`src/rtl/pc_trace.sv`:
```
// -----------------------------------------------------------------------------
// pc_trace -- program-counter trace buffer.
//
// Samples the core PC every cycle and records each change of PC, together with
// a cycle timestamp, into a circular buffer of DEPTH entries. When the buffer
// is full, a new capture overwrites the oldest entry and sets a sticky
// overflow flag. Entries are drained oldest-first through a first-word-fall-
// through pop port. A sticky hang detector raises `stall` once STALL_LIMIT
// cycles have passed without a capture.
//
// Optional feature (macro PC_TRACE_TIMESTAMP_EN):
//   defined   -> free-running cycle counter and per-entry timestamps exist.
//   undefined -> both are omitted; `cycle` and `rd_cycle` are tied to 0.
//                The stall detector keeps its own counter either way.
//
// Ports:
//   clk       in   system clock
//   reset     in   asynchronous, active-high reset
//   pc        in   PC from the core (ADDR_W)
//   pc_valid  in   `pc` is meaningful this cycle
//   clear     in   synchronous flush of buffer and sticky flags
//   rd_en     in   pop the head entry (ignored when empty)
//   rd_valid  out  buffer not empty; rd_pc / rd_cycle are valid
//   rd_pc     out  PC of the head (oldest) entry, combinational
//   rd_cycle  out  timestamp of the head entry, combinational
//   count     out  number of stored entries ($clog2(DEPTH)+1 bits)
//   overflow  out  sticky: an entry was overwritten
//   stall     out  sticky: STALL_LIMIT cycles without a capture
//   cycle     out  free-running cycle counter (CYCLE_W)
// -----------------------------------------------------------------------------
module pc_trace #(
  parameter int ADDR_W      = 64,
  parameter int DEPTH       = 16,   // power of two, >= 2
  parameter int CYCLE_W     = 32,
  parameter int STALL_LIMIT = 256   // 1 .. 2^CYCLE_W-1
) (
  input  logic                     clk,
  input  logic                     reset,
  input  logic [ADDR_W-1:0]        pc,
  input  logic                     pc_valid,
  input  logic                     clear,
  input  logic                     rd_en,
  output logic                     rd_valid,
  output logic [ADDR_W-1:0]        rd_pc,
  output logic [CYCLE_W-1:0]       rd_cycle,
  output logic [$clog2(DEPTH):0]   count,
  output logic                     overflow,
  output logic                     stall,
  output logic [CYCLE_W-1:0]       cycle
);

  localparam int PTR_W = $clog2(DEPTH);
  localparam int CNT_W = PTR_W + 1;

  localparam logic [CNT_W-1:0]   FULL_CNT  = CNT_W'(DEPTH);
  localparam logic [CYCLE_W-1:0] STALL_MAX = CYCLE_W'(STALL_LIMIT);

  // Control state.
  logic [PTR_W-1:0]   head_q, head_d;
  logic [PTR_W-1:0]   tail_q, tail_d;
  logic [CNT_W-1:0]   count_q, count_d;
  logic               overflow_q, overflow_d;
  logic               stall_q, stall_d;
  logic [CYCLE_W-1:0] stall_cnt_q, stall_cnt_d;
  logic               have_last_q, have_last_d;
  logic [ADDR_W-1:0]  last_pc_q, last_pc_d;

  // Entry storage.
  logic [ADDR_W-1:0]  pc_mem_q [DEPTH];

  logic capture;
  logic is_full;
  logic is_empty;
  logic pop;
  logic push;

  // ---------------------------------------------------------------------------
  // Next-state logic
  // ---------------------------------------------------------------------------
  always_comb begin
    // NOTE: every signal written here gets a default first, so no path can
    // leave one unassigned and infer a latch.
    head_d      = head_q;
    tail_d      = tail_q;
    count_d     = count_q;
    overflow_d  = overflow_q;
    stall_d     = stall_q;
    stall_cnt_d = stall_cnt_q;
    have_last_d = have_last_q;
    last_pc_d   = last_pc_q;

    // A capture happens only on a PC change, or on the first valid PC after
    // reset/clear when there is nothing to compare against.
    capture  = pc_valid && (!have_last_q || (pc != last_pc_q));
    is_full  = (count_q == FULL_CNT);
    is_empty = (count_q == '0);
    pop      = rd_en && !is_empty;
    push     = capture && !clear;

    if (clear) begin
      // Flush wins over any capture or pop this cycle.
      head_d      = tail_q;
      count_d     = '0;
      overflow_d  = 1'b0;
      stall_d     = 1'b0;
      stall_cnt_d = '0;
      have_last_d = 1'b0;
    end else begin
      if (capture) begin
        tail_d      = tail_q + 1'b1;
        last_pc_d   = pc;
        have_last_d = 1'b1;
        stall_cnt_d = '0;
        if (is_full) begin
          // The oldest entry leaves either way: popped if rd_en, overwritten
          // otherwise. Only the overwrite counts as an overflow.
          head_d = head_q + 1'b1;
          if (!pop) begin
            overflow_d = 1'b1;
          end
        end else if (pop) begin
          head_d = head_q + 1'b1;
        end else begin
          count_d = count_q + 1'b1;
        end
      end else begin
        if (pop) begin
          head_d  = head_q + 1'b1;
          count_d = count_q - 1'b1;
        end
        if (stall_cnt_q != STALL_MAX) begin
          stall_cnt_d = stall_cnt_q + 1'b1;
        end
      end

      if (stall_cnt_d == STALL_MAX) begin
        stall_d = 1'b1;
      end
    end
  end

  // ---------------------------------------------------------------------------
  // State registers
  // ---------------------------------------------------------------------------
  // NOTE: sequential state uses non-blocking assignments so every register
  // samples its _d value from before the edge, independent of statement order.
  always_ff @(posedge clk or posedge reset) begin
    if (reset) begin
      head_q      <= '0;
      tail_q      <= '0;
      count_q     <= '0;
      overflow_q  <= 1'b0;
      stall_q     <= 1'b0;
      stall_cnt_q <= '0;
      have_last_q <= 1'b0;
      last_pc_q   <= '0;
    end else begin
      head_q      <= head_d;
      tail_q      <= tail_d;
      count_q     <= count_d;
      overflow_q  <= overflow_d;
      stall_q     <= stall_d;
      stall_cnt_q <= stall_cnt_d;
      have_last_q <= have_last_d;
      last_pc_q   <= last_pc_d;
    end
  end

  // NOTE: the storage is reset because the read port is combinational from
  // it; clearing it is what makes rd_pc / rd_cycle read 0 straight out of
  // reset without a separate output register.
  always_ff @(posedge clk or posedge reset) begin
    if (reset) begin
      for (int i = 0; i < DEPTH; i++) begin
        pc_mem_q[i] <= '0;
      end
    end else if (push) begin
      pc_mem_q[tail_q] <= pc;
    end
  end

  assign rd_valid = !is_empty;
  assign rd_pc    = pc_mem_q[head_q];
  assign count    = count_q;
  assign overflow = overflow_q;
  assign stall    = stall_q;

`ifdef PC_TRACE_TIMESTAMP_EN
  // ---------------------------------------------------------------------------
  // Cycle counter and timestamp storage
  // ---------------------------------------------------------------------------
  logic [CYCLE_W-1:0] cycle_q;
  logic [CYCLE_W-1:0] ts_mem_q [DEPTH];

  // Wraps modulo 2^CYCLE_W; clear deliberately leaves it running.
  always_ff @(posedge clk or posedge reset) begin
    if (reset) begin
      cycle_q <= '0;
    end else begin
      cycle_q <= cycle_q + 1'b1;
    end
  end

  // Timestamp is the counter value before the capturing edge.
  always_ff @(posedge clk or posedge reset) begin
    if (reset) begin
      for (int i = 0; i < DEPTH; i++) begin
        ts_mem_q[i] <= '0;
      end
    end else if (push) begin
      ts_mem_q[tail_q] <= cycle_q;
    end
  end

  assign cycle    = cycle_q;
  assign rd_cycle = ts_mem_q[head_q];
`else
  assign cycle    = '0;
  assign rd_cycle = '0;
`endif

endmodule
```
`config.mk`:
```
export PLATFORM = asap7
export DESIGN_NAME = pc_trace
export DESIGN_NICKNAME = d
export VERILOG_FILES = /design/src/rtl/pc_trace.sv
export SDC_FILE = /design/constraint.sdc
export NUM_CORES = 2
export LEC_CHECK = 0
export BUFFER_PORTS_ARGS = -buffer_cell BUFx2_ASAP7_75t_R
export CAP_MARGIN = 20
export CORE_ASPECT_RATIO = 1.2
export CORE_MARGIN = 2
export CORE_UTILIZATION = 28
export CORNER = BC
export CTS_BUF_LIST = BUFx4_ASAP7_75t_R BUFx8_ASAP7_75t_R
export CTS_CLUSTER_SIZE = 40
export DETAILED_ROUTE_END_ITERATION = 8
export GPL_TIMING_DRIVEN = 0
export PLACE_DENSITY = 0.55
export SETUP_SLACK_MARGIN = 40.0
export SYNTH_ARGS = -nofsm -noshare
export SYNTH_HDL_FRONTEND = slang
export SYNTH_SLANG_ARGS = --single-unit
export TNS_END_PERCENT = 30
```
`constraint.sdc`:
```
# times in ps, capacitances in fF
create_clock -name clk -period 2840 [get_ports clk]
set_input_delay 568 -clock clk [delete_from_list [all_inputs] [get_ports clk]]
set_output_delay 568 -clock clk [all_outputs]
set_load 1 [all_outputs]
```
==> flow_results.xml <==
<?xml version="1.0" encoding="UTF-8"?>
<metrics>
  <group name="clock_tree">
    <metric name="htreeDepth" unit="">4</metric>
    <metric name="cts-root-to-sink-buffers" unit="">4</metric>
    <metric name="holdBufCountCts" unit="">0</metric>
    <metric name="clk-insertion-delay-late" unit="ps">95</metric>
    <metric name="cts_post_setup_buffers_inserted" unit="">0</metric>
    <metric name="ctsRootBufferMaster" unit="">BUFx8_ASAP7_75t_R</metric>
    <metric name="number_of_buffers_created_by_cts" unit="">142</metric>
    <metric name="clkSinkCount" unit="">1136</metric>
    <metric name="cts_repair_resize_count" unit="">0</metric>
    <metric name="clkTransAtPathRegs" unit="ps">14</metric>
    <metric name="tritoncts" unit="">built</metric>
  </group>
  <group name="floorplanning">
    <metric name="io_pins" unit="">205</metric>
    <metric name="die_area" unit="µm²">3650</metric>
    <metric name="floorplan.rows" unit="">228</metric>
    <metric name="die_x" unit="µm">55.5</metric>
    <metric name="dieHeight" unit="µm">65.8</metric>
    <metric name="core_area" unit="µm²">3160</metric>
    <metric name="floorplan.initialDensity" unit="">0.281</metric>
  </group>
  <group name="power">
    <metric name="power_density" unit="nW/µm²">3340</metric>
    <metric name="leakagePower" unit="nW">565</metric>
    <metric name="irDropWorstVdd" unit="µV">940</metric>
  </group>
  <group name="timing">
    <metric name="timing.final.setup_violations" unit="">0</metric>
    <metric name="hold_viol" unit="">0</metric>
    <metric name="clock_skew" unit="ps">7.63</metric>
    <metric name="slew_violations" unit="">0</metric>
    <metric name="fmax" unit="GHz">0.965</metric>
    <metric name="final.setup.tns" unit="ps">0</metric>
    <metric name="slew_headroom" unit="">0.538</metric>
    <metric name="worst_pin_slew" unit="ps">148</metric>
    <metric name="min_period" unit="ps">1036</metric>
    <metric name="final_critical_path_setup_slack" unit="ps">1804</metric>
    <metric name="period_utilization_post_route" unit="">0.365</metric>
    <metric name="rsz_0062_raised_after_global_routing" unit="">no</metric>
  </group>
  <group name="grt">
    <metric name="groute.usage.overall" unit="">0.0921</metric>
    <metric name="grt_max_degree" unit="">60</metric>
    <metric name="grt_overflow" unit="">0</metric>
    <metric name="grt_first_pass_wirelength" unit="µm">40200</metric>
    <metric name="first_global_vias" unit="">56500</metric>
  </group>
  <group name="placed_design">
    <metric name="detailedPlace.worstSlack" unit="ps">1926</metric>
    <metric name="standard_cell_area_after_detailed_placement" unit="µm²">976</metric>
    <metric name="place.detailed.hpwl" unit="µm">21700</metric>
    <metric name="gp_congestion" unit="">0.599</metric>
    <metric name="io_buffer_count" unit="">76</metric>
    <metric name="placed_cells" unit="">8081</metric>
  </group>
  <group name="cells_and_area">
    <metric name="mostFrequentLayoutCell" unit="">NAND2x1_ASAP7_75t_R</metric>
    <metric name="antenna_cells" unit="">0</metric>
    <metric name="fin_nets" unit="">7610</metric>
    <metric name="areaGrowthSynthToFinish" unit="%">13.6</metric>
    <metric name="fillCellCount" unit="">14500</metric>
    <metric name="layout.cell_area.non_filler" unit="µm²">1010</metric>
    <metric name="fin_util" unit="">0.320</metric>
    <metric name="final_cells" unit="">8306</metric>
    <metric name="layout_common_cells" unit="">1290 x NAND2x1_ASAP7_75t_R, 1154 x OA21x2_ASAP7_75t_R, 1136 x DFFASRHQNx1_ASAP7_75t_R, 1136 x TIEHIx1_ASAP7_75t_R, 771 x AO21x1_ASAP7_75t_R</metric>
    <metric name="final_layout_size_suffix_gt1_frac" unit="">0.373</metric>
  </group>
  <group name="setup_path">
    <metric name="timing.critical_path.arrival" unit="ps">468</metric>
    <metric name="worst-path-max-fanout" unit="">10</metric>
    <metric name="crit_slowest_cell" unit="">DFFASRHQNx1_ASAP7_75t_R</metric>
    <metric name="cp_num_buf_inv" unit="">5</metric>
    <metric name="crit_type" unit="">reg -&gt; out</metric>
    <metric name="cpLargestDelayFamily" unit="">buffers and inverters</metric>
    <metric name="timing.critical_path.slowest_cell_delay" unit="ps">73</metric>
    <metric name="critical_path.endpoint_type" unit="">output port</metric>
    <metric name="setup.worst_path.start_class" unit="">register</metric>
    <metric name="worstPathCellList" unit="">INVx1 -&gt; BUFx2 -&gt; BUFx2 -&gt; BUFx2 -&gt; AND2x2 -&gt; OA211x2 -&gt; AOI21x1 -&gt; BUFx2</metric>
    <metric name="critPathMostFrequentCell" unit="">BUFx2_ASAP7_75t_R</metric>
    <metric name="critical_path_required" unit="ps">2272</metric>
  </group>
  <group name="logic_synthesis">
    <metric name="synthDominantAreaCellType" unit="">DFFASRHQNx1_ASAP7_75t_R</metric>
    <metric name="synth_async_sr_flop_share" unit="">1.00</metric>
    <metric name="postSynth.topFlopCell" unit="">DFFASRHQNx1_ASAP7_75t_R</metric>
    <metric name="synth.yosys.seq_area_share" unit="">0.483</metric>
    <metric name="synth.top_cells.by_area" unit="">DFFASRHQNx1_ASAP7_75t_R 48%, OA21x2_ASAP7_75t_R 13%, NAND2x1_ASAP7_75t_R 13%</metric>
    <metric name="yosys_warning_count" unit="">1</metric>
    <metric name="syn-cell-area" unit="µm²">891</metric>
    <metric name="post-synth-top-area-fraction" unit="">0.483</metric>
    <metric name="ys_types" unit="">41</metric>
    <metric name="syn-mean-instance-area" unit="µm²">0.146</metric>
    <metric name="flip_flop_and_latch_count_after_synthesis" unit="">1136</metric>
    <metric name="netlist_instances" unit="">6097</metric>
  </group>
  <group name="drt">
    <metric name="wire_length_per_cell_after_detailed_routing" unit="µm">3.50</metric>
    <metric name="drc_errors" unit="">0</metric>
    <metric name="drt_pass1_iterations" unit="">5</metric>
    <metric name="drtIter0Drc" unit="">1323</metric>
    <metric name="drt.antenna.violating_nets" unit="">0</metric>
    <metric name="route.vias.total" unit="">65000</metric>
    <metric name="drt-total-wl" unit="µm">29100</metric>
    <metric name="drt-vias-per-instance" unit="">7.83</metric>
  </group>
  <group name="min_path">
    <metric name="hold_path_class" unit="">reg -&gt; reg</metric>
  </group>
  <group name="flow_run">
    <metric name="max-cap-violations" unit="">0</metric>
  </group>
  <group name="status">
    <metric name="status" unit="">complete, no violations</metric>
  </group>
</metrics>
cells in the mapped netlist, drive strengths merged, types with 22 or more instances:
| master | n |
|---|---|
| AO21 | 771 |
| BUF | 654 |
| AND4 | 25 |
| AND2 | 507 |
| DFFASRHQN | 1136 |
| AOI21 | 22 |
| OA21 | 1154 |
| OA211 | 114 |
| OAI21 | 57 |
| AND3 | 31 |
| INV | 119 |
| NAND2 | 1290 |
| OR3 | 74 |
| XOR2 | 62 |
flip-flops by register name (all words and copies together) (netlist names):
signal,count
count,5
last_pc_q,64
tail_q,4
have_last_q,1
head_q,4
pc_mem_q,1024
stall,1
overflow,1
stall_cnt_q,32
final timing paths:
check | from | end | slack, ps | depth (start not counted)
worst max-delay path | head_q[1] | rd_pc[18] | 1804 | 8
worst min-delay path | overflow | overflow | 40 | 1
worst max register to register | last_pc_q[41] | pc_mem_q[807] | 2475 | 11
worst min register to register | overflow | overflow | 40 | 1
max in group asynchronous | reset | pc_mem_q[70] | 2050 | 8
min in group asynchronous | reset | pc_mem_q[870] | 476 | 2
logic make-up after synthesis:
kind of cell,count (synthesis),share of synthesized area
adders and majority gates,2,0.000458
other,2,0.0000982
xor gates and xnor gates,76,0.0140
AOI/OAI and AO/OA,2131,0.235
DFF,1136,0.483
buffers and inverters,773,0.0708
and+or+nand+nor,1977,0.196
through the flow:
step / hold slack, ps / total power, mW
5_1_grt: 41.7 / 3.48
3_5_place_dp: 40.2 / 2.85
4_1_cts: 40.6 / 3.38
2_1_floorplan: 38.3 / 2.60
3_3_place_gp: 40.1 / 2.97
6_report: 40.4 / 3.38
worst reg2reg max path: stages, from the launching register on:
cell	delay [ps]
DFFASRHQNx1_ASAP7_75t_R	49
XOR2x1_ASAP7_75t_R	29
AND4x1_ASAP7_75t_R	35
AND5x1_ASAP7_75t_R	29
AND3x1_ASAP7_75t_R	23
AO31x2_ASAP7_75t_R	22
OR3x1_ASAP7_75t_R	20
BUFx3_ASAP7_75t_R	22
OR3x1_ASAP7_75t_R	18
BUFx2_ASAP7_75t_R	36
BUFx2_ASAP7_75t_R	42
OA21x2_ASAP7_75t_R	26
power by group:
group / total, mW / switching, mW / leakage [nW] / internal [mW]
registers: 1.20 / 0.197 / 141 / 1.01
logic: 1.64 / 0.776 / 394 / 0.868
clock network: 0.534 / 0.226 / 29.8 / 0.308
layer usage:
layer / share of wire / track usage / routed length (µm) / vias to the layer above
M5: 0.024 / 0.0157 / 711 / 2
M4: 0.093 / 0.0225 / 2720 / 449
M6: 0.00021 / 0 / 6 / 0
M1: - / - / - / 21700
M2: 0.34 / 0.194 / 9980 / 38700
M7: 0 / 0 / 0 / -
M3: 0.54 / 0.211 / 15700 / 4131
cell type report:
| class | count | area, µm² | share of cell area |
|---|---|---|---|
| buffer | 654 | 57.8 | 0.0572 |
| clock buffer | 212 | 34.2 | 0.0339 |
| clock inverter | 13 | 0.816 | 0.000807 |
| inverter | 119 | 5.25 | 0.00519 |
| multi-input combinational | 4186 | 397 | 0.392 |
| sequential | 1136 | 431 | 0.426 |
| tap | 686 | 20.0 | 0.0198 |
| tie | 1200 | 52.5 | 0.0519 |
| timing repair buffer | 100 | 13.2 | 0.0131 |
No activity file was read; power rests on OpenSTA's default activity.
